## src/rtl/pulse_bit_deframer.sv

```systemverilog
// pulse_bit_deframer: gated pulse-bit receiver, SFD hunt, length framing.
// Define DEFRAME_CRC8_EN to add a trailing CRC-8 byte check per frame.
module pulse_bit_deframer #(
  parameter logic [7:0] SFD     = 8'hD5,
  parameter int         MAX_LEN = 64
) (
  input  logic       clk_fast,
  input  logic       rst_n,
  input  logic       enable,
  input  logic       sync_locked,
  input  logic       sync_clk,
  input  logic       adc_pulse,
  output logic [7:0] byte_data,
  output logic       byte_valid,
  output logic [7:0] frame_len,
  output logic       frame_active,
  output logic       frame_done,
  output logic       frame_err,
  output logic       crc_ok
);

  localparam logic [7:0] MAXL = 8'(MAX_LEN);

`ifdef DEFRAME_CRC8_EN
  typedef enum logic [2:0] {
    S_IDLE, S_HUNT, S_LEN, S_DATA, S_CRC
  } state_e;
`else
  typedef enum logic [2:0] {
    S_IDLE, S_HUNT, S_LEN, S_DATA
  } state_e;
`endif

  state_e     state_q, state_d;
  logic       sync_q;
  logic       pulse_q, pulse_d;
  logic [7:0] sh_q, sh_d;
  logic [2:0] bcnt_q, bcnt_d;
  logic [7:0] ycnt_q, ycnt_d;
  logic [7:0] data_q, data_d;
  logic       valid_q, valid_d;
  logic [7:0] len_q, len_d;
  logic       done_q, done_d;
  logic       err_q, err_d;
  logic       crcok_q, crcok_d;
`ifdef DEFRAME_CRC8_EN
  logic [7:0] crc_q, crc_d;
`else
  logic       pend_q, pend_d;
`endif

  logic       run;
  logic       fall;
  logic       bit_ev;
  logic       act;
  logic       last_bit;
  logic       last_byte;
  logic [7:0] sh_sft;

`ifdef DEFRAME_CRC8_EN
  function automatic logic [7:0] crc8_upd(
    input logic [7:0] c,
    input logic [7:0] d
  );
    logic [7:0] r;
    r = c ^ d;
    for (int i = 0; i < 8; i++) begin
      r = r[7] ? ({r[6:0], 1'b0} ^ 8'h07)
               : {r[6:0], 1'b0};
    end
    return r;
  endfunction
`endif

  assign run       = enable & sync_locked;
  assign fall      = sync_q & ~sync_clk;
  assign bit_ev    = run & fall;
  assign sh_sft    = {sh_q[6:0], pulse_q};
  assign last_bit  = (bcnt_q == 3'd7);
  assign last_byte = (8'(ycnt_q + 8'd1) == len_q);
`ifdef DEFRAME_CRC8_EN
  assign act = (state_q == S_LEN) || (state_q == S_DATA) ||
               (state_q == S_CRC);
`else
  assign act = (state_q == S_LEN) || (state_q == S_DATA);
`endif

  // Next-state, bit shifting and registered strobe generation
  always_comb begin
    state_d = state_q;
    sh_d    = sh_q;
    bcnt_d  = bcnt_q;
    ycnt_d  = ycnt_q;
    data_d  = data_q;
    valid_d = 1'b0;
    len_d   = len_q;
    done_d  = 1'b0;
    err_d   = 1'b0;
    crcok_d = crcok_q;
`ifdef DEFRAME_CRC8_EN
    crc_d   = crc_q;
`else
    pend_d  = 1'b0;
    if (pend_q) begin
      done_d  = 1'b1;
      crcok_d = 1'b1;
    end
`endif
    pulse_d = pulse_q;
    if (fall) begin
      pulse_d = 1'b0;
    end else if (adc_pulse && sync_clk) begin
      pulse_d = 1'b1;
    end

    if (!run) begin
      state_d = S_IDLE;
      if (act) begin
        err_d   = 1'b1;
        crcok_d = 1'b0;
      end
    end else begin
      unique case (state_q)
        S_IDLE: begin
          state_d = S_HUNT;
          sh_d    = 8'd0;
        end
        S_HUNT: begin
          if (bit_ev) begin
            sh_d = sh_sft;
            if (sh_sft == SFD) begin
              state_d = S_LEN;
              bcnt_d  = 3'd0;
            end
          end
        end
        S_LEN: begin
          if (bit_ev) begin
            sh_d   = sh_sft;
            bcnt_d = bcnt_q + 3'd1;
            if (last_bit) begin
              len_d = sh_sft;
              if (sh_sft == 8'd0 || sh_sft > MAXL) begin
                err_d   = 1'b1;
                crcok_d = 1'b0;
                state_d = S_HUNT;
                sh_d    = 8'd0;
              end else begin
                state_d = S_DATA;
                ycnt_d  = 8'd0;
`ifdef DEFRAME_CRC8_EN
                crc_d   = 8'd0;
`endif
              end
            end
          end
        end
        S_DATA: begin
          if (bit_ev) begin
            sh_d   = sh_sft;
            bcnt_d = bcnt_q + 3'd1;
            if (last_bit) begin
              data_d  = sh_sft;
              valid_d = 1'b1;
              ycnt_d  = ycnt_q + 8'd1;
`ifdef DEFRAME_CRC8_EN
              crc_d   = crc8_upd(crc_q, sh_sft);
              if (last_byte) begin
                state_d = S_CRC;
              end
`else
              if (last_byte) begin
                pend_d  = 1'b1;
                state_d = S_HUNT;
                sh_d    = 8'd0;
              end
`endif
            end
          end
        end
`ifdef DEFRAME_CRC8_EN
        S_CRC: begin
          if (bit_ev) begin
            sh_d   = sh_sft;
            bcnt_d = bcnt_q + 3'd1;
            if (last_bit) begin
              if (sh_sft == crc_q) begin
                done_d  = 1'b1;
                crcok_d = 1'b1;
              end else begin
                err_d   = 1'b1;
                crcok_d = 1'b0;
              end
              state_d = S_HUNT;
              sh_d    = 8'd0;
            end
          end
        end
`endif
        default: state_d = S_IDLE;
      endcase
    end
  end

  // State and output registers
  always_ff @(posedge clk_fast or negedge rst_n) begin
    if (!rst_n) begin
      state_q <= S_IDLE;
      sync_q  <= 1'b0;
      pulse_q <= 1'b0;
      sh_q    <= 8'd0;
      bcnt_q  <= 3'd0;
      ycnt_q  <= 8'd0;
      data_q  <= 8'd0;
      valid_q <= 1'b0;
      len_q   <= 8'd0;
      done_q  <= 1'b0;
      err_q   <= 1'b0;
      crcok_q <= 1'b0;
`ifdef DEFRAME_CRC8_EN
      crc_q   <= 8'd0;
`else
      pend_q  <= 1'b0;
`endif
    end else begin
      state_q <= state_d;
      sync_q  <= sync_clk;
      pulse_q <= pulse_d;
      sh_q    <= sh_d;
      bcnt_q  <= bcnt_d;
      ycnt_q  <= ycnt_d;
      data_q  <= data_d;
      valid_q <= valid_d;
      len_q   <= len_d;
      done_q  <= done_d;
      err_q   <= err_d;
      crcok_q <= crcok_d;
`ifdef DEFRAME_CRC8_EN
      crc_q   <= crc_d;
`else
      pend_q  <= pend_d;
`endif
    end
  end

  assign byte_data    = data_q;
  assign byte_valid   = valid_q;
  assign frame_len    = len_q;
  assign frame_active = act;
  assign frame_done   = done_q;
  assign frame_err    = err_q;
  assign crc_ok       = crcok_q;

endmodule

```

## config.mk

```make
export PLATFORM = ihp-sg13g2
export DESIGN_NAME = pulse_bit_deframer
export DESIGN_NICKNAME = d
export VERILOG_FILES = /design/src/rtl/pulse_bit_deframer.sv
export SDC_FILE = /design/constraint.sdc
export NUM_CORES = 1
export LEC_CHECK = 0
export BUFFER_PORTS_ARGS = -buffer_cell sg13g2_buf_1
export CORE_ASPECT_RATIO = 1.1
export CORE_MARGIN = 18
export CORE_UTILIZATION = 58
export CTS_BUF_LIST = sg13g2_buf_8
export DETAILED_ROUTE_END_ITERATION = 8
export PLACE_DENSITY = 0.82
export SLEW_MARGIN = 20
export SYNTH_ARGS = -nofsm -noshare
export SYNTH_HDL_FRONTEND = slang
export SYNTH_SLANG_ARGS = --single-unit
```

## constraint.sdc

```tcl
create_clock -name clk_fast -period 3.25 [get_ports clk_fast]
set_clock_uncertainty 0.15 [all_clocks]
set_input_delay 0.325 -clock clk_fast [delete_from_list [all_inputs] [get_ports clk_fast]]
set_output_delay 0.325 -clock clk_fast [all_outputs]
set_load 0.02 [all_outputs]
```

Word level (Yosys, flattened, before mapping)
Index checks and enable logic that the tools add are counted.
{"block": "classes", "n_mux": 53, "order_cmp": 1, "n_eq_ne": 21, "n_reduce_logical": 16, "add_sub_neg": 2, "n_bitwise": 4}
{"operator": "7-bit 2-to-1 mux", "n": 7}
{"operator": "8-bit 2-to-1 mux", "n": 5}
{"operator": "3-bit 2-to-1 mux", "n": 11}
{"operator": "7-bit case mux with 4 select lines", "n": 1}
{"operator": "1-bit 2-to-1 mux", "n": 25}
{"operator": "3-bit inequality test (second input constant)", "n": 7}
{"operator": "8-bit case mux with 2 select lines", "n": 1}
{"operator": "2-bit inequality test (second input constant)", "n": 7}
{"operator": "7-bit AND reduction", "n": 2}
{"operator": "3-bit case mux with 4 select lines", "n": 1}
{"operator": "5-bit AND reduction", "n": 2}
{"operator": "8-bit by 1-bit adder with 8-bit output (second input constant)", "n": 1}
{"operator": "8-bit == test", "n": 1}
{"operator": "8-bit == test (second input constant)", "n": 1}
{"operator": "8-bit by 7-bit greater-than comparator with 1-bit output (second input constant)", "n": 1}
{"operator": "8-bit logical NOT", "n": 1}
{"operator": "4-bit AND reduction", "n": 2}
{"operator": "3-bit by 2-bit == test with 1-bit output (second input constant)", "n": 2}
{"operator": "3-bit case mux with 2 select lines", "n": 1}
{"operator": "2-bit nonzero test", "n": 3}
{"operator": "4-bit nonzero test", "n": 1}
{"operator": "3-bit by 1-bit adder with 3-bit output (second input constant)", "n": 1}
{"operator": "1-bit AND", "n": 3}
{"operator": "3-bit by 1-bit == test with 1-bit output (second input constant)", "n": 1}
{"operator": "other kinds (8)", "n": 9}
{"block": "word_totals", "elab_cells": 110, "regBits": 44, "inputBits": 6}

Logic depth before layout (Yosys ltp)
Gate-level depths: netlist of run 1.
{"block": "logic_depth", "word_depth": 7, "ltp_mapped": 7, "ltp_nobuf": 6}

Worst setup path after synthesis of run 1
No wires, ideal clock.
{"block": "synth_timing", "kind": "reg-to-reg", "start": "reg ycnt_q[0]", "end": "reg sh_q[0]", "path_slack_ps": 1750, "t_arrival_ps": 1219, "stages_incl_launch_ff": 8, "n_path_buf": 1, "period_less_slack_ps": 1500, "setup_time_ps": 132, "path_cell_list": "dfrbpq_1 > and3_2 > and4_1 > buf_8 > xnor2_1 > a22oi_1 > nor4_2 > o21ai_1"}
{"block": "synth_via", "elab_chain_len": 6}
{"element": "start, declared", "line": "39", "rtl": "logic [7:0] ycnt_q, ycnt_d;"}
{"element": "start signal, assigned", "line": "231", "rtl": "ycnt_q <= ycnt_d;"}
{"element": "8-bit by 1-bit adder with 8-bit output", "line": "80", "rtl": "assign last_byte = (8'(ycnt_q + 8'd1) == len_q);"}
{"element": "8-bit == test", "line": "80"}
{"element": "7-bit 2-to-1 mux", "line": "172", "rtl": "if (last_byte) begin"}
{"element": "7-bit 2-to-1 mux", "line": "162", "rtl": "if (last_bit) begin"}
{"element": "7-bit 2-to-1 mux", "line": "159", "rtl": "if (bit_ev) begin"}
{"element": "7-bit case mux with 4 select lines", "line": "123", "rtl": "unique case (state_q)"}
{"element": "end signal, assigned", "line": "211", "rtl": "sh_q <= 8'd0;"}
{"element": "end signal, assigned", "line": "229", "rtl": "sh_q <= sh_d;"}
{"element": "end, declared", "line": "37", "rtl": "logic [7:0] sh_q, sh_d;"}
Every way passes these cells. The select of a mux whose other input is x is not followed.
A chain may end at the register's enable or synchronous reset.

Final worst setup path of run 1
{"block": "layout_timing", "start": "reg sh_q[4]", "end": "reg ycnt_q[5]"}
{"block": "layout_via", "elab_chain_len": 4, "word_cells_on_any_way": 5, "cone_classes": "order compare (1); eq/ne (1); reduce/logical (3)"}
{"element": "8-bit by 7-bit greater-than comparator with 1-bit output or 8-bit logical NOT (tied branches)", "line": "143", "rtl": "if (sh_sft == 8'd0 || sh_sft > MAXL) begin"}
{"element": "1-bit logical OR *", "line": "143"}
{"element": "2-bit inequality test (no line) *"}
{"element": "7-bit AND reduction (no line) *"}
Mark *: on every way between the ends. The rest lies on a longest branch, timed or not.

==> results of run 1 <==
[cells in the mapped netlist]
cell,n
a221oi_1,1
nor4_1,3
nand2_1,15
nor2b_1,5
mux2_1,16
nor2_1,13
or3_1,1
and3_2,1
inv_2,1
nand2_2,1
nor4_2,1
and2_1,3
xnor2_1,5
inv_1,9
nand3_1,13
xor2_1,2
and4_1,3
nand3b_1,1
dfrbpq_1,43
a21o_1,5
a22oi_1,10
buf_1,6
nor3_1,8
buf_8,1
or2_1,3
nand4_1,1
buf_2,1
a21oi_1,8
nand2b_1,2
o21ai_1,32
[cells by family after synthesis]
kind of cell	Yosys count	share of synthesized area (%)
buf+inv	18	3.44
xor+xnor	7	2.64
flops	43	54.7
simple gates	74	17.4
mux	16	7.54
compound gates	56	14.3
[state kept, by name (all words and copies together), names as in the netlist, 2 cells and up]
| signal | cells |
|---|---|
| bcnt_q | 3 |
| byte_data | 8 |
| frame_len | 8 |
| sh_q | 7 |
| state_q | 2 |
| ycnt_q | 8 |
[layer usage]
metal	routed length [um]	track usage [%]
Metal5	8	0
Metal4	266	0
Metal3	2760	10.2
Metal2	3280	18.4
[power breakdown]
part,internal (W),switching (W)
Sequential,0.000715,0.00000473
Combinational,0.00000823,0.0000158
Clock,0.000208,0.000135
Total,0.000931,0.000155
[area by class of cell]
cell class | count | area share [%]
Multi-Input combinational cell | 153 | 37.5
Inverter | 10 | 1.31
Clock inverter | 5 | 0.633
Clock buffer | 9 | 4.94
Sequential cell | 43 | 49.0
Timing Repair Buffer | 39 | 6.59
[stage by stage]
| step | power, W | setup WS, ns |
|---|---|---|
| CTS | 0.00109 | 1.45 |
| floorplan | 0.000737 | 1.75 |
| global route | 0.00112 | 1.31 |
| global placement | 0.000750 | 1.49 |
| finish | 0.00109 | 1.44 |
| detailed placement | 0.000750 | 1.44 |
[final timing paths]
check / startpoint / cells after the start / slack [ns] / endpoint
max: sh_q[4]$_DFFE_PN0P_ / 6 / 1.44 / ycnt_q[5]$_DFFE_PN0P_
min: pend_q$_DFF_PN0_ / 0 / 0.05 / frame_done$_DFF_PN0_
max reg2reg: sh_q[4]$_DFFE_PN0P_ / 6 / 1.44 / ycnt_q[5]$_DFFE_PN0P_
min reg2reg: pend_q$_DFF_PN0_ / 0 / 0.05 / frame_done$_DFF_PN0_
max in group asynchronous: rst_n / 3 / 2.18 / ycnt_q[3]$_DFFE_PN0P_
min in group asynchronous: rst_n / 1 / 0.25 / bcnt_q[2]$_DFFE_PN0P_
==> run summary, run 1 <==
* status: complete, no violations
* starting density of the core: 59.9%
* Final Instance Count excl. Fillers: 259
* arrival time of the worst setup path: 1.70 ns
* CTS Sinks: 43
* family with the most delay on the worst path: compound AO/OA/AOI/OAI gates
* Non-Filler Cell Area, Final: 4300 um2
* cell area reported after detailed placement: 4060 um2
* FF/Latch Area: 2110 um2
* clock latency of the later-clocked register in the worst-skew pair: 0.17 ns
* Layout fillers: 304
* fin. max-slew vios: 0
* Final Hold Fails: 0
* commonest non-fill, non-tap cell in the layout: dfrbpq_1
* type of the worst setup path: flop to flop
* max frequency: 0.552 GHz
* critical-path cell with the highest stage delay: o21ai_1
* Post-Route Hold Slack: 0.0522 ns
* Buf+Inv Stages, Crit Path: 0
* number of antenna violations at the first check in global routing: 0
* Post-Route WL: 6.32 mm
* Post-CTS Hold Fix Bufs: 0
* global placement routability congestion: 0.467
* share of final-layout standard cells stronger than drive strength 1: 5.02%
* number of cells upsized or downsized after cts: 0
* unrepaired setup endpoints after global routing: false
* clock transition at the registers of the reported paths: 0.03 ns
* yosys warns: 1
* wire length of the first global-routing pass: 10.3 mm
* Total Die Area: 13800 um2
* area growth from synthesis to layout: 11.6%
* post-synthesis instance total: 214
* H-tree Lvls: 3
* Unique masters post-synth: 30
* leading cell types by total area after synthesis: dfrbpq_1 55%, mux2_1 7.5%, o21ai_1 7.5%
* average cell area after synthesis: 18.0 um2
* worst-case headroom to the max-slew limit: 83.2%
* worst vdd ir: 2300 uV
* Synth top area share: 54.7%
* number of setup violations in the final report: 0
* sum of negative setup slack: 0 ns
* FP Rows: 22
* Least-Margin Pin Slew: 0.421 ns
* number of vias after detailed routing: 1675
* element type at the critical path start: flop
* highest-count cells in the layout ignoring fill and taps: 43 x dfrbpq_1, 39 x buf_1, 32 x o21ai_1, 16 x mux2_1, 15 x nand2_1
* maximum fanout along the worst path: 8
* shortest clock period the worst path allows after layout: 1.81 ns
* die outline width: 114 um
* number of tap instances: 0
* Worst Path Required: 3.13 ns
* vias in the first global route: 1675
* CP Capture Type: flop
* CTS tree: done
* Crit path top cell by count: o21ai_1
* cell type with the highest aggregate area in the netlist: dfrbpq_1
* final worst path period share: 55.8%
* core utilization of the finished layout: 66.9%
* list of cells traversed by the critical path: or3_1 -> nor4_1 -> mux2_1 -> o21ai_1 -> o21ai_1 -> o21ai_1
* count of maximum capacitance violations: 0
* average wire per cell in the routed design: 24.4 um
* leakage power: 159 nW
* number of input and output port buffers inserted: 26
* multi-input logic area: 1610 um2
* power density over the cells: 253 nW/um2
* area of the core: 6430 um2
* Total GRT Usage: 6.89%
* Worst path max stage delay: 0.35 ns
* TritonRoute pass-1 iters: 4
* Avg Vias per Cell: 6.47
* maximum number of pins on one net before global-route repair: 9
* remaining routing DRC violations: 0
* Seq/Total Area, Yosys: 54.7%
* number of synthesized register bits: 43
* root buffer cell: buf_8
* Post CTS Setup Buffer Count: 0
* number of placed cells counting well taps: 245
* first-iteration detailed-routing DRC count: 137
* number of nets in the layout: 262
* remaining number of nets flagged by the antenna check after routing: 0
* synthesized cell area: 3850 um2
* Detailed Place HPWL: 4.76 mm
* total clock buffers created by CTS: 9
* aggregate global routing overflow: 0
* pins over their fanout limit: 0
* Hold/Removal Path Class: flop to flop
* die height: 121 um
* number of nets produced by synthesis: 220
* number of inserted diodes: 0
* top-level I/O count: 27
* maximum buffer depth of the clock tree: 2
Power figures use the tool's default switching activity.
==> inputs of run 2 (changes only) <==
- clock period: 3.25 -> 1.7 ns (I/O delays scaled with it)
==> run summary, run 2 (synthesis gave the netlist of run 1 again) <==
* area of the core: 6430 um2, unchanged
* die outline width: 114 um, unchanged
* Detailed Place HPWL: 5.02 mm, was 4.76 mm
* TritonRoute pass-1 iters: 4, unchanged
* maximum fanout along the worst path: 8, unchanged
* shortest clock period the worst path allows after layout: 1.61 ns
* area growth from synthesis to layout: 15.8%, was 11.6%
* arrival time of the worst setup path: 1.50 ns, was 1.70 ns
* max frequency: 0.622 GHz
* Metal3 routed WL: 2.91 mm, was 2.76 mm
* hold path endpoint: state_q[0]$_DFFE_PN0P_, was frame_done$_DFF_PN0_
* DR WL Metal4: 153 um, was 266 um
* number of antenna violations at the first check in global routing: 0, unchanged
* top-level I/O count: 27, unchanged
* number of nets in the layout: 277, was 262
* global placement routability congestion: 0.467, about the same
* pins over their fanout limit: 0, unchanged
* Final Hold Fails: 0, unchanged
* hold path start: enable, was pend_q$_DFF_PN0_
* Post-Route WL: 6.61 mm, was 6.32 mm
* remaining number of nets flagged by the antenna check after routing: 0, unchanged
* average wire per cell in the routed design: 24.1 um, was 24.4 um
* final worst path period share: 94.5%
* status: complete, no violations, unchanged
* maximum buffer depth of the clock tree: 2, unchanged
* Non-Filler Cell Area, Final: 4460 um2, was 4300 um2
* FP Rows: 22, unchanged
* wire length of the first global-routing pass: 11.0 mm, was 10.3 mm
* number of input and output port buffers inserted: 26, unchanged
* cell area reported after detailed placement: 4160 um2, was 4060 um2
* number of setup violations in the final report: 0, unchanged
* CTS Sinks: 43, unchanged
* worst vdd ir: 4600 uV, was 2300 uV
* commonest non-fill, non-tap cell in the layout: buf_1, was dfrbpq_1
* sum of negative setup slack: 0 ns, unchanged
* leakage power: 153 nW, was 159 nW
* aggregate global routing overflow: 0, unchanged
* number of tap instances: 0, unchanged
* first-iteration detailed-routing DRC count: 93, was 137
* total clock buffers created by CTS: 9, unchanged
* Avg Vias per Cell: 6.46, was 6.47
* power density over the cells: 469 nW/um2, was 253 nW/um2
* type of the worst setup path: input pin to flop, was flop to flop
* clock latency of the later-clocked register in the worst-skew pair: 0.17 ns, about the same
* element type at the critical path start: input pin, was flop
* origin of the critical flop-to-flop path: sh_q[0]$_DFFE_PN0P_, was sh_q[4]$_DFFE_PN0P_
* H-tree Lvls: 3, unchanged
* number of placed cells counting well taps: 258, was 245
* remaining routing DRC violations: 0, unchanged
* Total Die Area: 13800 um2, unchanged
* number of inserted diodes: 0, unchanged
* worst slack after detailed placement: 0.0555 ns, was 1.44 ns
* fin. max-slew vios: 0, unchanged
* number of vias after detailed routing: 1770, was 1675
* Total GRT Usage: 7.30%, was 6.89%
* clock transition at the registers of the reported paths: 0.03 ns, about the same
* Hold/Removal Path Class: input pin to flop, was flop to flop
* worst-case headroom to the max-slew limit: 88.7%, was 83.2%
* starting density of the core: 59.9%, unchanged
* reg2reg end: ycnt_q[7]$_DFFE_PN0P_, was ycnt_q[5]$_DFFE_PN0P_
* root buffer cell: buf_8, unchanged
* path depth of the worst reg2reg path: 7, was 6
* vias in the first global route: 1766, was 1675
* number of instances on the worst hold path: 2, was 0
* count of maximum capacitance violations: 0, unchanged
* share of final-layout standard cells stronger than drive strength 1: 6.93%, was 5.02%
* unrepaired setup endpoints after global routing: false, unchanged
* CP Capture Type: flop, unchanged
* setup slack on the worst flop-to-flop path: 0.15 ns, was 1.44 ns
* highest-count cells in the layout ignoring fill and taps: 49 x buf_1, 43 x dfrbpq_1, 32 x o21ai_1, 16 x mux2_1, 15 x nand2_1, was 43 x dfrbpq_1, 39 x buf_1, 32 x o21ai_1, 16 x mux2_1, 15 x nand2_1
* maximum number of pins on one net before global-route repair: 9, unchanged
* Worst Path Required: 1.59 ns, was 3.13 ns
* Final Instance Count excl. Fillers: 274, was 259
* Least-Margin Pin Slew: 0.284 ns, was 0.421 ns
* PnR worst setup slack: 0.0927 ns, was 1.44 ns
* die height: 121 um, unchanged
* CTS tree: done, unchanged
* wire length the detailed router placed on Metal2: 3.55 mm, was 3.28 mm
## run 2: power breakdown
group,switching [W],internal (W)
combinational,0.0000368,0.0000210
clock,0.000262,0.000398
sequential,0.00000536,0.00137
total,0.000304,0.00179
## run 2: worst max-delay path, stage by stage
cell and delay, ns:
dlygate4sd3_1 0.36, buf_1 0.08, nand2b_1 0.11, buf_1 0.15, a21oi_1 0.12, nand2b_1 0.09, a21oi_1 0.25, a22oi_1 0.12
o21ai_1 0.06
## run 2: worst max path at each step
| stage | endpoint | startpoint |
|---|---|---|
| 2_1_floorplan | sh_q[0]$_DFFE_PN0P_ | ycnt_q[0]$_DFFE_PN0P_ |
| 3_3_place_gp | ycnt_q[2]$_DFFE_PN0P_ | sh_q[4]$_DFFE_PN0P_ |
| 3_5_place_dp | ycnt_q[7]$_DFFE_PN0P_ | sh_q[0]$_DFFE_PN0P_ |
| 4_1_cts | ycnt_q[7]$_DFFE_PN0P_ | sh_q[0]$_DFFE_PN0P_ |
| 5_1_grt | sh_q[3]$_DFFE_PN0P_ | sync_clk |
| 6_report | sh_q[3]$_DFFE_PN0P_ | sync_clk |
## run 2: timing repair
item                       in CTS  in global routing
gates resized for setup         0                  2
setup endpoints to repair       0                 16
setup buffers                   0                  1
hold buffers                    1                  0
hold endpoints to repair        1                  0
## run 2: routing by layer
metal / global-route usage (%) / share of wire (%) / up-vias
Metal1: - / - / 919
Metal2: 18.9 / 54 / 817
Metal3: 11.2 / 44 / 34
Metal4: 0 / 2.3 / 0
Metal5: 0 / 0 / -
## run 2: cell type report
cell class              instances  area, um2
fillers                       288       1970
inverters                      10       56.2
clock inverters                 5       27.2
flip-flops and latches         43       2110
clock buffers                   9        212
repair buffers                 54        428
multi-input cells             153       1630
## run 2: per-stage QoR
step | hold WS (ns) | total power (W) | util, %
2_1_floorplan | 0.0431 | 0.00141 | -
3_3_place_gp | 0.0472 | 0.00144 | 64.8
3_5_place_dp | 0.0465 | 0.00144 | 64.8
4_1_cts | 0.0359 | 0.00210 | 68.7
5_1_grt | 0.0328 | 0.00215 | 69.4
6_report | 0.0393 | 0.00209 | 69.4
==> inputs of run 3 (changes only) <==
- CORE_UTILIZATION: 58 -> 40
- PLACE_DENSITY: 0.82 -> not set
==> run summary, run 3 (synthesis gave the netlist of run 1 again) <==
* TritonRoute pass-1 iters: 4, unchanged
* max frequency: 0.621 GHz, was 0.622 GHz
* overall power of the completed layout: 0.00210 W, was 0.00209 W
* number of placed cells counting well taps: 255, was 258
* clock transition at the registers of the reported paths: 0.03 ns, about the same
* highest-count cells in the layout ignoring fill and taps: 44 x buf_1, 43 x dfrbpq_1, 32 x o21ai_1, 16 x mux2_1, 15 x nand2_1, was 49 x buf_1, 43 x dfrbpq_1, 32 x o21ai_1, 16 x mux2_1, 15 x nand2_1
* leakage power: 315 nW, was 153 nW
* remaining number of nets flagged by the antenna check after routing: 0, unchanged
* number of input and output port buffers inserted: 26, unchanged
* worst-case headroom to the max-slew limit: 86.6%, was 88.7%
* top-level I/O count: 27, unchanged
* hold path start: enable, unchanged
* Hold/Removal Path Class: input pin to flop, unchanged
* CTS tree: done, unchanged
* starting density of the core: 42.1%, was 59.9%
* number of vias after detailed routing: 1673, was 1770
* CTS Sinks: 43, unchanged
* type of the worst setup path: flop to flop, was input pin to flop
* final worst path period share: 94.8%, was 94.5%
* number of inserted diodes: 0, unchanged
* list of cells traversed by the critical path: or3_1 -> nor4_1 -> mux2_1 -> o21ai_1 -> buf_1 -> o21ai_1 -> o21ai_1, was dlygate4sd3_1 -> buf_1 -> nand2b_1 -> buf_1 -> a21oi_1 -> nand2b_1 -> a21oi_1 -> a22oi_1 -> o21ai_1
* Total GRT Usage: 5.45%, was 7.30%
* setup slack on the worst flop-to-flop path: 0.09 ns, was 0.15 ns
* global placement routability congestion: 0.466, was 0.467
* number of nets in the layout: 273, was 277
* total clock buffers created by CTS: 9, unchanged
* maximum buffer depth of the clock tree: 2, unchanged
* Metal3 routed WL: 2.92 mm, was 2.91 mm
* CP Capture Type: flop, unchanged
* Post CTS Setup Buffer Count: 0, unchanged
* Layout fillers: 543, was 288
* Total Die Area: 18000 um2, was 13800 um2
* sw frac: 14.8%, was 14.6%
* arrival time of the worst setup path: 1.50 ns, about the same
* Post-Route WL: 6.57 mm, was 6.61 mm
* share of final-layout standard cells stronger than drive strength 1: 7.41%, was 6.93%
* number of antenna violations at the first check in global routing: 0, unchanged
* share of power burned in registers: 65.5%, was 65.7%
* die height: 139 um, was 121 um
* Final Instance Count excl. Fillers: 270, was 274
* remaining routing DRC violations: 0, unchanged
* count of maximum capacitance violations: 0, unchanged
* vias in the first global route: 1692, was 1766
* unrepaired setup endpoints after global routing: false, unchanged
* Final Hold Fails: 0, unchanged
* hold path endpoint: state_q[0]$_DFFE_PN0P_, unchanged
* core utilization of the finished layout: 48.2%, was 69.4%
* average wire per cell in the routed design: 24.3 um, was 24.1 um
* portion of total power attributed to combinational logic: 2.7%, was 2.8%
* number of instances on the worst hold path: 2, unchanged
* fin. max-slew vios: 0, unchanged
* worst vdd ir: 6880 uV, was 4600 uV
* path depth of the worst reg2reg path: 7, unchanged
* wire length the detailed router placed on Metal2: 3.61 mm, was 3.55 mm
* FP Rows: 26, was 22
* internal power component: 0.00178 W, was 0.00179 W
* reg2reg end: ycnt_q[3]$_DFFE_PN0P_, was ycnt_q[7]$_DFFE_PN0P_
* Least-Margin Pin Slew: 0.336 ns, was 0.284 ns
* area of the core: 9150 um2, was 6430 um2
* DR WL Metal4: 43 um, was 153 um
* FF/Latch Area: 2110 um2, unchanged
* number of setup violations in the final report: 0, unchanged
* number of tap instances: 0, unchanged
* critical-path cell with the highest stage delay: mux2_1, was dlygate4sd3_1
* multi-input logic area: 1620 um2, was 1630 um2
* element type at the critical path start: flop, was input pin
* commonest non-fill, non-tap cell in the layout: buf_1, unchanged
* Clk network pwr share: 31.8%, was 31.6%
* pins over their fanout limit: 0, unchanged
* wire length of the first global-routing pass: 10.7 mm, was 11.0 mm
* Worst path max stage delay: 0.23 ns, was 0.36 ns
* Worst Path Required: 1.59 ns, about the same
* origin of the critical flop-to-flop path: sh_q[0]$_DFFE_PN0P_, unchanged
* status: complete, no violations, unchanged
* maximum number of pins on one net before global-route repair: 9, unchanged
* sum of negative setup slack: 0 ns, unchanged
* Net Sw Power: 0.000311 W, was 0.000304 W
* area growth from synthesis to layout: 14.5%, was 15.8%
* root buffer cell: buf_8, unchanged
* first-iteration detailed-routing DRC count: 126, was 93
* die outline width: 130 um, was 114 um
* Crit path top cell by count: o21ai_1
* Avg Vias per Cell: 6.20, was 6.46
* aggregate global routing overflow: 0, unchanged
* maximum fanout along the worst path: 8, unchanged
* H-tree Lvls: 3, unchanged
* shortest clock period the worst path allows after layout: 1.61 ns, about the same
* clock latency of the later-clocked register in the worst-skew pair: 0.17 ns, about the same
* power density over the cells: 476 nW/um2, was 469 nW/um2
* Detailed Place HPWL: 4.89 mm, was 5.02 mm
## run 3: cell types whose count changed in the layout (fill, tap and decap cells not counted), sizes merged
cell / before / now
buf: 62 / 58
## run 3: metrics by stage
stage / hold slack, ns / instance area, um2 / worst slack, ns
after floorplan: 0.0431 / 3850 / 0.200
after global placement: 0.0511 / 4140 / 0.128
after detailed placement: 0.0540 / 4140 / 0.106
after CTS: 0.0239 / 4390 / 0.0843
after global routing: 0.0316 / 4410 / 0.0103
final: 0.0388 / 4410 / 0.0890
## run 3: worst max-delay path by stage
stage,start,to,slack [ns]
finish,sh_q[0]$_DFFE_PN0P_,ycnt_q[3]$_DFFE_PN0P_,0.09
global route,sh_q[0]$_DFFE_PN0P_,ycnt_q[3]$_DFFE_PN0P_,0.01
CTS,sh_q[0]$_DFFE_PN0P_,sh_q[1]$_DFFE_PN0P_,0.08
detailed placement,sh_q[0]$_DFFE_PN0P_,sh_q[2]$_DFFE_PN0P_,0.11
global placement,sh_q[0]$_DFFE_PN0P_,sh_q[1]$_DFFE_PN0P_,0.13
floorplan,ycnt_q[0]$_DFFE_PN0P_,sh_q[0]$_DFFE_PN0P_,0.20
## run 3: area by class of cell
type                            instances  share of cell area, %
Clock buffer                            9                   4.82
Clock inverter                          5                  0.618
Inverter                               10                   1.28
Multi-Input combinational cell        153                   36.8
Sequential cell                        43                   47.8
Timing Repair Buffer                   50                   8.65
## run 3: per-layer routing
layer | vias to the layer above | track usage (%) | part of all wire, %
Metal1 | 906 | - | -
Metal2 | 755 | 13.4 | 55
Metal4 | 0 | 0 | 0.65
Metal5 | - | 0 | 0
Metal3 | 12 | 8.79 | 44
## run 3: what timing repair did
item | in CTS | in global routing
setup endpoints to repair | 0 | 11
resized for setup | 0 | 2
hold buffers | 1 | 0
endpoints found under the hold margin | 1 | 0
## run 3: critical path, delay by kind of cell (launching register included)
family | cells | cell delay (ns)
flops | 1 | 0.22
mux | 1 | 0.23
buf+inv | 1 | 0.22
simple gates | 2 | 0.38
compound gates | 3 | 0.27
## run 3: power by group through the flow
stage / combinational (W) / clock [W] / sequential (W)
after floorplan: 0.0000237 / 0 / 0.00139
after detailed placement: 0.0000549 / 0 / 0.00139
after CTS: 0.0000565 / 0.000684 / 0.00137
after global routing: 0.0000630 / 0.000726 / 0.00137
after global placement: 0.0000539 / 0 / 0.00139
final: 0.0000560 / 0.000667 / 0.00137
